## src/rtl/mux_sync_src_ctrl.sv

```systemverilog
// Source-side controller for a mux-synchronizer crossing: holds a word, raises a request level,
// and completes a four-phase req/ack handshake. Optional ack-wait watchdog: MUX_SYNC_SRC_TIMEOUT_EN.
`timescale 1ns/1ps

module mux_sync_src_ctrl #(
    parameter int DATA_WIDTH     = 32,
    parameter int SYNC_DEPTH     = 2,
    parameter int TIMEOUT_CYCLES = 1024
) (
    input  logic                  clk_i,
    input  logic                  rst_i,
    input  logic [DATA_WIDTH-1:0] data_i,
    input  logic                  valid_i,
    output logic                  ready_o,
    output logic [DATA_WIDTH-1:0] xfer_data_o,
    output logic                  xfer_req_o,
    input  logic                  xfer_ack_i,
    output logic                  busy_o,
    output logic                  done_o,
    output logic                  timeout_o,
    output logic [1:0]            dbg_state_o
);

    // Handshake: a word moves on every rising edge where valid_i && ready_o; data_i need only be
    // stable in that cycle, and ready_o never depends on valid_i.
    typedef enum logic [1:0] {
        IDLE = 2'd0,
        REQ  = 2'd1,
        REL  = 2'd2
    } state_t;

    state_t                  state_q, state_d;
    logic [SYNC_DEPTH-1:0]   ack_sync_q;
    logic                    ack_s;
    logic [DATA_WIDTH-1:0]   data_q;
    logic                    accept;
    logic                    done_raw;
    logic                    timeout_raw;
    logic                    expired;

    // Only this chain samples the asynchronous ack level.
    always_ff @(posedge clk_i) begin
        if (rst_i) begin
            ack_sync_q <= '0;
        end else begin
            ack_sync_q <= {ack_sync_q[SYNC_DEPTH-2:0], xfer_ack_i};
        end
    end

    assign ack_s = ack_sync_q[SYNC_DEPTH-1];

`ifdef MUX_SYNC_SRC_TIMEOUT_EN
    localparam int CNT_W = $clog2(TIMEOUT_CYCLES + 1);

    logic [CNT_W-1:0] cnt_q;

    assign expired = (cnt_q == CNT_W'(TIMEOUT_CYCLES));

    // Counts cycles spent in the current busy state; restarts on every state change.
    always_ff @(posedge clk_i) begin
        if (rst_i) begin
            cnt_q <= '0;
        end else if ((state_d != state_q) || (state_q == IDLE)) begin
            cnt_q <= '0;
        end else begin
            cnt_q <= cnt_q + CNT_W'(1);
        end
    end
`else
    logic unused_timeout_cfg;

    // Watchdog compiled out: the limit parameter has no effect and busy states wait forever.
    assign unused_timeout_cfg = (TIMEOUT_CYCLES > 0);
    assign expired            = 1'b0;
`endif

    always_ff @(posedge clk_i) begin
        if (rst_i) begin
            state_q <= IDLE;
            data_q  <= '0;
        end else begin
            state_q <= state_d;
            if (accept) begin
                data_q <= data_i;
            end
        end
    end

    // An ack edge seen in the same cycle as expiry takes the normal path.
    always_comb begin
        state_d     = state_q;
        accept      = 1'b0;
        done_raw    = 1'b0;
        timeout_raw = 1'b0;
        case (state_q)
            IDLE: begin
                if (valid_i && !ack_s) begin
                    accept  = 1'b1;
                    state_d = REQ;
                end
            end
            REQ: begin
                if (ack_s) begin
                    state_d = REL;
                end else if (expired) begin
                    timeout_raw = 1'b1;
                    state_d     = REL;
                end
            end
            REL: begin
                if (!ack_s) begin
                    done_raw = 1'b1;
                    state_d  = IDLE;
                end else if (expired) begin
                    timeout_raw = 1'b1;
                    state_d     = IDLE;
                end
            end
            default: begin
                state_d = IDLE;
            end
        endcase
    end

    assign ready_o     = (state_q == IDLE) && !ack_s;
    assign xfer_req_o  = (state_q == REQ);
    assign busy_o      = (state_q != IDLE);
    assign xfer_data_o = data_q;
    assign done_o      = done_raw && !rst_i;
    assign timeout_o   = timeout_raw && !rst_i;
    assign dbg_state_o = state_q;

endmodule

```

## config.mk

```make
export PLATFORM = asap7
export DESIGN_NAME = mux_sync_src_ctrl
export DESIGN_NICKNAME = d
export VERILOG_FILES = /design/src/rtl/mux_sync_src_ctrl.sv
export SDC_FILE = /design/constraint.sdc
export NUM_CORES = 1
export LEC_CHECK = 0
export BUFFER_PORTS_ARGS = -buffer_cell BUFx2_ASAP7_75t_R
export CORE_AREA = 1.2 1.2 9.1 9.3
export CORNER = TC
export DETAILED_ROUTE_END_ITERATION = 6
export DIE_AREA = 0 0 10.3 10.5
export SLEW_MARGIN = 20
export SYNTH_ARGS = -nofsm -noshare
export SYNTH_HDL_FRONTEND = slang
export SYNTH_SLANG_ARGS = --single-unit
```

## constraint.sdc

```tcl
# times in ps, capacitances in fF
create_clock -name clk_i -period 556 [get_ports clk_i]
set_input_delay 83.4 -clock clk_i [delete_from_list [all_inputs] [get_ports clk_i]]
set_output_delay 83.4 -clock clk_i [all_outputs]
set_load 1 [all_outputs]
```

* Yosys cells after proc, flatten, opt, wreduce, memory -nomap -nowiden
Index checks and enable logic that the tools add are counted.
** Cells by class
- Add/subtract/negate cells :: 0
- Multipliers :: 0
- Div/mod/pow operators :: 0
- Magnitude comparators :: 0
- Equality and inequality tests :: 5
- Shifts and indexed selects :: 0
- Multiplexer cells :: 8
- Bitwise logic cells :: 0
- Reduce and logical (&&, ||, !) cells :: 8
** Operators with widths (number)
- $mux 2 :: 3
- $pmux 2 s3 :: 1
- $mux 1 :: 4
- $ne 2x2->1 const B :: 2
- $logic_and 1x1->1 :: 3
- $reduce_and 3->1 :: 1
- $eq 2x1->1 const B :: 1
- $eq 2x2->1 const B :: 1
- $logic_not 1->1 :: 2
- $logic_not 2->1 :: 1
- $ne 2x1->1 const B :: 1
- $reduce_bool 2->1 :: 1
** Word-level totals
- Bits in registers :: 36
- Bits in latches :: 0
- RAM bits :: 0
- Memory bits (read-only) :: 0
- Bits of input ports :: 36
- Output and inout bits :: 39
- Logic and storage cells :: 24
- Memories kept :: 0

* Depth between registers and ports, before layout
Gate-level depths: netlist of the first run.
- Depth after elaboration :: 4
- Mapped depth :: 5
- Gate-level depth less buffers :: 3

* Worst setup path after synthesis of the first run
OpenSTA, ideal clock, no wires.
- Path kind :: input to output
- From :: input rst_i
- To :: output done_o
- Arrival time :: 168.4 ps
- Data required time :: 472.6 ps
- Slack :: 304.2 ps
- Cell stages on the path :: 3
- Path buffers :: 1
- Path through :: INVx1 -> BUFx2 -> AND4x1
** On the way
- Word-level cells in the longest chain between the ends :: 2
** Ends and longest elaborated chain
- start, declared :: RTL line 11 : input logic rst_i,
- $logic_not 1->1 :: RTL line 129 : assign done_o = done_raw && !rst_i;
- $logic_and 1x1->1 :: RTL line 129
- end, declared :: RTL line 19 : output logic done_o,
No other way between the ends.

* Final worst setup path of the first run
Ends and elaborated chain as after synthesis.

==> results of run 1 <==
final timing paths:
| check | endpoint |
|---|---|
| max | done_o |
| min | ack_sync_q[1]$_SDFF_PP0_ |
| max reg2reg | xfer_data_o[17]$_SDFFE_PP0P_ |
| min reg2reg | ack_sync_q[1]$_SDFF_PP0_ |
logic make-up (layout without fill, tap and decap cells):
logic type / Yosys count / in the layout
compound gates: 33 / 33
flops: 36 / 36
xor+xnor: 1 / 1
other cells: 1 / 1
buf+inv: 47 / 117
simple gates: 43 / 43
cells in the mapped netlist:
cell,instances,share of area
NAND2x1,1,0.0041
BUFx2,4,0.014
XNOR2x2,1,0.0075
DFFHQNx1,36,0.49
AND2x2,2,0.0082
OR3x1,1,0.0041
NOR2x1,2,0.0082
AND3x4,1,0.0096
BUFx6f,4,0.027
NAND2x2,1,0.0069
AND3x1,2,0.0082
BUFx3,3,0.012
AND4x1,1,0.0048
OR2x2,29,0.12
OA21x2,1,0.0048
AND4x2,1,0.0055
TIELOx1,1,0.0021
AO21x2,1,0.0048
OA211x2,31,0.17
INVx1,36,0.074
OR2x4,2,0.011
area by class of cell:
cell class	instances	area [µm²]	share of cell area
timing repair buffer	73	5.32	0.192
tie	1	0.0437	0.00157
inverter	36	1.57	0.0567
sequential	36	10.5	0.378
tap	58	1.69	0.0609
clock buffer	8	0.627	0.0226
multi-input combinational	77	8.02	0.289
through the flow:
| step | total power [mW] | hold WS [ps] |
|---|---|---|
| 3_3_place_gp | 0.128 | 50.0 |
| 4_1_cts | 0.166 | 40.5 |
| 5_1_grt | 0.171 | 40.8 |
| 3_5_place_dp | 0.129 | 49.2 |
| 6_report | 0.165 | 41.7 |
| 2_1_floorplan | 0.117 | 47.7 |
cell usage in the layout (no fill, tap or decap), types with 2 or more instances in the layout:
cell / netlist / final
NOR2x1: 2 / 2
OR2x4: 2 / 2
AND2x2: 2 / 2
AND3x1: 2 / 2
DFFHQNx1: 36 / 36
OA211x2: 31 / 31
INVx1: 36 / 36
BUFx2: 4 / 80
OR2x2: 29 / 29
layer usage:
layer | wire length (µm) | GRT usage | vias up
M7 | 0 | 0 | -
M6 | 0 | 0 | 0
M5 | 38 | 0.0294 | 0
M4 | 49 | 0.0376 | 48
M3 | 175 | 0.0846 | 98
M2 | 177 | 0.0988 | 750
M1 | - | - | 643
registers in the layout (all words and copies together) (netlist names):
signal	count
xfer_data_o	32
ack_sync_q	2
dbg_state_o	2
critical path: cells and delay by family:
family,cells,cell delay (ps)
and+or+nand+nor,1,45
buffers and inverters,3,127
report_power, final:
| group | internal, mW | total [mW] | switching, mW |
|---|---|---|---|
| logic | 0.0237 | 0.0386 | 0.0149 |
| clock network | 0.0159 | 0.0404 | 0.0245 |
| registers | 0.0840 | 0.0863 | 0.00223 |
==> qor.txt, run 1 <==
Status: finished clean
Layout cell share with drive strength beyond 1: 0.654
HPWL after detailed placement: 326 µm
Clock H-tree levels: 2
Chip Height: 10.5 µm
PwrDens: 5950 nW/µm²
Sequential share of the synthesized area: 0.493
WP data arrival: 257 ps
Leakage Power: 23.4 nW
DRT antenna net count: 0
Finished Layout Cells: 289
FF+latch count, synth: 36
Synth Area per Inst: 0.132 µm²
DRC viols: 0
Reg2reg start: dbg_state_o[1]$_SDFFE_PP0P_
Hold Fails Final Rpt: 0
GRT overflow: 0
R2R setup slack: 286 ps
Mapped Cells: 161
Slew headroom: 0.410
RSZ-0062 raised after global routing: no
Max stage delay on crit path: 86 ps
CP max-delay cell: INVx1
Post-CTS Setup Inserts: 0
Max FO, Critical Path: 35
Vias in the first global route: 1573
Worst-path cell chain: BUFx2 > INVx1 > AND4x1 > BUFx2
Cells after DPL: 281
Die area: 108 µm²
Clock Pin Slew Worst Setup and Hold Paths: 32 ps
TritonCTS clock tree: built
Global-route wire length before repair: 700 µm
Fin crit share: 0.613
DR iter-0 viols: 35
Max Slew Vio Count: 0
Final core utilization: 0.453
DRT Wirelength: 440 µm
Initial Util: 0.347
Setup TNS: 0 ps
Hold WC Path Type: primary input to flop
DRT Pass-1 Iters: 2
Rows: 29
Fmax: 2.93 GHz
Syn. warnings: 1
DP Worst Slack: 212 ps
Avg WL per Cell: 1.52 µm
Pin count of the biggest net entering global routing: 36
Simple-Gate Fraction of Synth Area: 0.190
Vias per std cell: 5.33
Layout overhead on the synthesized area: 30.6%
Crit path kind: primary input to output pin
Post-CTS resize count: 0
Worst ir drop on vdd: 1.07 mV
CTS Hold Bufs: 0
Max cap viols: 0
XOR/XNOR Fraction of Synth Area: 0.00754
Compound-Gate Fraction of Synth Area: 0.180
Mapped Nets: 197
Placed inst area: 27.1 µm²
Startpoint Class: primary input
Hold depth: 2
Cell area after layout: 27.8 µm²
Worst path required time: 473 ps
Final #Nets: 266
Endpoints failing setup: 0
CTS root buf: BUFx2
IO buf count: 73
Main combinational cell family by area after synthesis: simple AND/OR/NAND/NOR gates
RePlAce Congestion: 0.518
R2R cell count: 3
Origin of the worst setup path: rst_i
Adder-Cell Fraction of Synth Area: 0
TritonCTS Sinks: 36
Most used cell, CP: BUFx2
Die extent in x: 10.3 µm
HP Start: rst_i
Post-synthesis instance area: 21.3 µm²
Netlist cell types: 21
Num CTS Buffers: 5
Fin crit period: 341 ps
GRT Util Overall: 0.0503
Worst-Margin Slew: 189 ps
Core region area: 61.3 µm²
# diodes: 0
DR vias: 1539
Worst clock skew: 4.36 ps
Clk buf depth: 2
Clock latency on the worst-skew pair: 51 ps
Io pins: 75
Fillers: 347
CP endpoint kind: output pin
Final worst setup slack: 215 ps
Power figures use the tool's default switching activity.
==> run 2, diff against run 1 <==
- clock period: 556 -> 280 ps (I/O delays scaled with it)
==> run 2 against run 1 <==
Compared with the run above:
- core utilization grew 0.69 points
- non-clock buffer count up 5
- clock power rose by 96%
- highest routed layer unchanged
- largest cell class unchanged
- design area grew 1.5%
- hold slack worse by 38 ps
==> qor.txt, run 2 (same netlist as run 1, synthesis figures left out) <==
Reg area: 10.5 µm²
Hold WS: 3.45 ps
GRT overflow: 0
Final #Nets: 271
RePlAce Congestion: 0.525
Worst clock skew: 4.96 ps
Fin crit period: 249 ps
Endpoints failing setup: 0
CTS root buf: BUFx2
Chip Height: 10.5 µm
Die extent in x: 10.3 µm
CP delay by family, top: flip-flops
# diodes: 0
Total Power: 0.329 mW
Placed inst area: 27.5 µm²
Final core utilization: 0.460
WP data arrival: 207 ps
Fillers: 316
Fmax: 4.02 GHz
Most common cell after layout, fill and taps aside: BUFx2
Max cap viols: 0
Rows: 29
Cells after DPL: 285
Global-route wire length before repair: 714 µm
Setup TNS: 0 ps
DR iter-0 viols: 18
Leakage Power: 23.9 nW
M3 wire len: 188 µm
Layout overhead on the synthesized area: 32.6%
Most frequent cells in the layout: BUFx2, INVx1, DFFHQNx1
Buf/Inv on CP: 2
Hold Fails Final Rpt: 0
Slew headroom: 0.657
Max Slew Vio Count: 0
Vias in the first global route: 1580
Num CTS Buffers: 5
Status: finished clean
Max stage delay on crit path: 81 ps
CP endpoint kind: output pin
HPWL after detailed placement: 333 µm
CP max-delay cell: DFFHQNx1
DRT Pass-1 Iters: 2
PwrDens: 11700 nW/µm²
Layout cell share with drive strength beyond 1: 0.661
M4 wire len: 52 µm
Worst ir drop on vdd: 2.31 mV
Crit path kind: flop to output pin
RSZ-0062 raised after global routing: no
Worst-Margin Slew: 110 ps
Avg WL per Cell: 1.50 µm
Core region area: 61.3 µm²
TritonCTS clock tree: built
Clock Pin Slew Worst Setup and Hold Paths: 33 ps
Startpoint Class: flop
Fin crit share: 0.889
WL M2: 169 µm
IO buf count: 73
DP Worst Slack: 43.4 ps
DR vias: 1584
Pin count of the biggest net entering global routing: 33
Final worst setup slack: 31.0 ps
Cell area after layout: 28.2 µm²
Area of the multi-input gates: 8.02 µm²
Die area: 108 µm²
Max FO, Critical Path: 7
DRT antenna net count: 0
Vias per std cell: 5.39
Worst-path cell chain: INVx1 > AND4x1 > BUFx2
TritonCTS Sinks: 36
Worst path required time: 238 ps
Initial Util: 0.347
Io pins: 75
Clock latency on the worst-skew pair: 52 ps
DRC viols: 0
Finished Layout Cells: 294
Largest register FFs: 32
DRT Wirelength: 442 µm
Clock H-tree levels: 2
GRT Util Overall: 0.0521
Hold WC Path Type: primary input to flop
Clk buf depth: 2
==> run 2: changes by cell type in the layout (fill, tap and decap cells not counted), sizes merged <==
cell  delta
BUF      +5
==> run 2: area by class of cell <==
| cell class | count | area share |
|---|---|---|
| Timing Repair Buffer | 78 | 0.204 |
| Tie cell | 1 | 0.00155 |
| Multi-Input combinational cell | 77 | 0.284 |
| Tap cell | 58 | 0.0600 |
| Sequential cell | 36 | 0.372 |
| Clock buffer | 8 | 0.0222 |
| Inverter | 36 | 0.0558 |
==> run 2: power by group <==
part / switching, mW / internal [mW]
logic: 0.0299 / 0.0482
registers: 0.00431 / 0.167
clock network: 0.0476 / 0.0316
total: 0.0819 / 0.247
==> run 2: final timing paths <==
check / slack, ps / end / startpoint / cells past startpoint
max: 31 / done_o / dbg_state_o[1]$_SDFFE_PP0P_ / 3
min: 3 / ack_sync_q[0]$_SDFF_PP0_ / xfer_ack_i / 2
max reg2reg: 45 / xfer_data_o[29]$_SDFFE_PP0P_ / dbg_state_o[1]$_SDFFE_PP0P_ / 4
min reg2reg: 48 / ack_sync_q[1]$_SDFF_PP0_ / ack_sync_q[0]$_SDFF_PP0_ / 1
==> run 2: metal layers <==
| layer | share of wire | up-vias | track usage |
|---|---|---|---|
| M5 | 0.072 | 0 | 0.0267 |
| M3 | 0.43 | 116 | 0.0909 |
| M2 | 0.38 | 768 | 0.102 |
| M6 | 0 | 0 | 0 |
| M4 | 0.12 | 47 | 0.0387 |
| M7 | 0 | - | 0 |
| M1 | - | 653 | - |
==> run 2: what timing repair did <==
item	CTS	global route
hold endpoints to repair	1	0
setup buffers	0	0
hold buffers	1	0
gates resized for setup	0	0
==> run 3, diff against run 2 <==
- ABC_AREA: default -> 1
- CORE_AREA: 1.2 1.2 9.1 9.3 -> 1.2 1.2 10.2 10.4
- DIE_AREA: 0 0 10.3 10.5 -> 0 0 11.4 11.6
==> run 3 against run 2 <==
Compared with the run above:
- via count grew 12%
- critical endpoint unchanged
- synthesized cell count grew 22%
- critical path depth is the same
- power grew 7.5%
==> qor.txt, run 3 <==
Status: finished clean
Clock latency on the worst-skew pair: 52 ps
Fin crit period: 252 ps
Largest cells by area after synthesis: DFFHQNx1, NAND2x2, AOI21x1
DR iter-0 viols: 3
Largest register FFs: 32
Syn. warnings: 1
Layout cell share with drive strength beyond 1: 0.448
CTS Hold Bufs: 0
R2r endpoint: xfer_data_o[5]$_SDFFE_PP0P_
Top cell type by total area after synthesis: DFFHQNx1
Origin of the worst setup path: dbg_state_o[1]$_SDFFE_PP0P_
Top cell type's share of synthesized area: 0.387
Startpoint Class: flop
Initial Util: 0.342
Most frequent cells in the layout: BUFx2, INVx1, DFFHQNx1
HP Start: xfer_ack_i
Hold Fails Final Rpt: 0
Vias per std cell: 5.30
Global-route wire length before repair: 820 µm
Worst ir drop on vdd: 2.73 mV
Cells after DPL: 326
Finished Layout Cells: 334
Sequential share of the synthesized area: 0.387
PwrDens: 10300 nW/µm²
Synth async-reset ratio: 0
Clock Pin Slew Worst Setup and Hold Paths: 33 ps
R2R cell count: 4
Rows: 33
Most frequent cells after synthesis: INVx1, DFFHQNx1, AOI21x1, NAND2x2, OAI21x1
Worst path required time: 238 ps
Mapped Nets: 232
WP data arrival: 210 ps
Mapped Cells: 196
M3 wire len: 201 µm
Hold WC Path Type: primary input to flop
WL M2: 197 µm
HPWL after detailed placement: 376 µm
Post-CTS resize count: 0
Clk buf depth: 2
# diodes: 0
Avg WL per Cell: 1.47 µm
TritonCTS clock tree: built
Core region area: 79.4 µm²
CTS root buf: BUFx2
Post-synthesis instance area: 27.1 µm²
CP endpoint kind: output pin
Chip Height: 11.6 µm
Setup TNS: 0 ps
GRT Util Overall: 0.0472
Hold depth: 2
Hold endpoint: ack_sync_q[0]$_SDFF_PP0_
Die area: 132 µm²
Worst clock skew: 4.40 ps
Reg2reg start: dbg_state_o[1]$_SDFFE_PP0P_
DRT Pass-1 Iters: 3
Worst-Margin Slew: 144 ps
Num CTS Buffers: 5
FF+latch count, synth: 36
Max Slew Vio Count: 0
Max FO, Critical Path: 4
Max cap viols: 0
Endpoints failing setup: 0
Slew headroom: 0.549
Crit path kind: flop to output pin
Pin count of the biggest net entering global routing: 35
Layout overhead on the synthesized area: 25.9%
DRC viols: 0
Vias in the first global route: 1830
M4 wire len: 60 µm
RePlAce Congestion: 0.512
TritonCTS Sinks: 36
Total Power: 0.353 mW
Post-CTS Setup Inserts: 0
Clock H-tree levels: 2
RSZ-0062 raised after global routing: no
Most common cell after layout, fill and taps aside: BUFx2
Netlist cell types: 15
Final #Nets: 303
DRT antenna net count: 0
Ys flop type: DFFHQNx1
Synth Area per Inst: 0.138 µm²
DR vias: 1770
Most common cell in the netlist: INVx1
DRT Wirelength: 490 µm
Leakage Power: 28.3 nW
R2R setup slack: 48 ps
Die extent in x: 11.4 µm
Fmax: 3.96 GHz
Fin crit share: 0.901
Io pins: 75
IO buf count: 73
GRT overflow: 0
==> run 3: cell types whose count changed after synthesis, sizes merged, moves of 3 or more <==
cell   previous run  this run
AND3              3         0
AOI21             0        32
BUF              11        14
NAND2             2        37
OA211            31         0
OAI21             0        32
OR2              31         0
==> run 3: per-layer routing <==
metal / vias to the layer above / GRT usage / part of all wire
M7: - / 0 / 0
M6: 0 / 0 / 0
M5: 0 / 0.0201 / 0.063
M4: 40 / 0.0306 / 0.12
M3: 104 / 0.0796 / 0.41
M2: 880 / 0.103 / 0.40
M1: 746 / - / -
==> run 3: kinds of logic after synthesis <==
kind of cell | Yosys count | share of synthesized area
flip-flops | 36 | 0.387
other | 1 | 0.00161
AO/OA/AOI/OAI | 65 | 0.282
AND/OR/NAND/NOR | 43 | 0.211
buffers and inverters | 51 | 0.119
==> run 3: critical path: stages, from the launching register on <==
cell	delay, ps
DFFHQNx1	75
INVx1	29
AND4x1	34
BUFx2	20
==> run 3: power breakdown <==
part / switching (mW) / internal [mW]
registers: 0.00306 / 0.163
clock network: 0.0516 / 0.0545
logic: 0.0514 / 0.0301
total: 0.106 / 0.247
==> run 3: cell type report <==
cell class | count | area (µm²)
repair buffers | 78 | 5.82
tie cells | 1 | 0.0437
fillers | 434 | 45.2
clock buffers | 8 | 0.889
multi-input cells | 108 | 13.4
inverters | 37 | 1.62
well taps | 66 | 1.92
flip-flops and latches | 36 | 10.5
==> run 3: how the worst max path moves through the flow <==
stage               depth (start not counted)  slack, ps                      endpoint
CTS                                         4         26                    xfer_req_o
detailed placement                          4         59   xfer_data_o[5]$_SDFFE_PP0P_
global placement                            4         62  xfer_data_o[31]$_SDFFE_PP0P_
global route                                4         18                    xfer_req_o
floorplan                                   5         84   xfer_data_o[0]$_SDFFE_PP0P_
finish                                      3         28                        done_o
==> run 3: metrics by stage <==
| stage | instance area [µm²] | util | setup slack [ps] | hold WS (ps) |
|---|---|---|---|---|
| after floorplan | 27.1 | - | 84.5 | 48.7 |
| after global placement | 33.3 | 0.419 | 62.0 | 49.2 |
| final | 34.1 | 0.430 | 27.7 | 4.25 |
| after global routing | 34.1 | 0.430 | 18.0 | 0.780 |
| after CTS | 34.1 | 0.430 | 26.4 | 2.37 |
| after detailed placement | 33.3 | 0.419 | 59.1 | 50.1 |
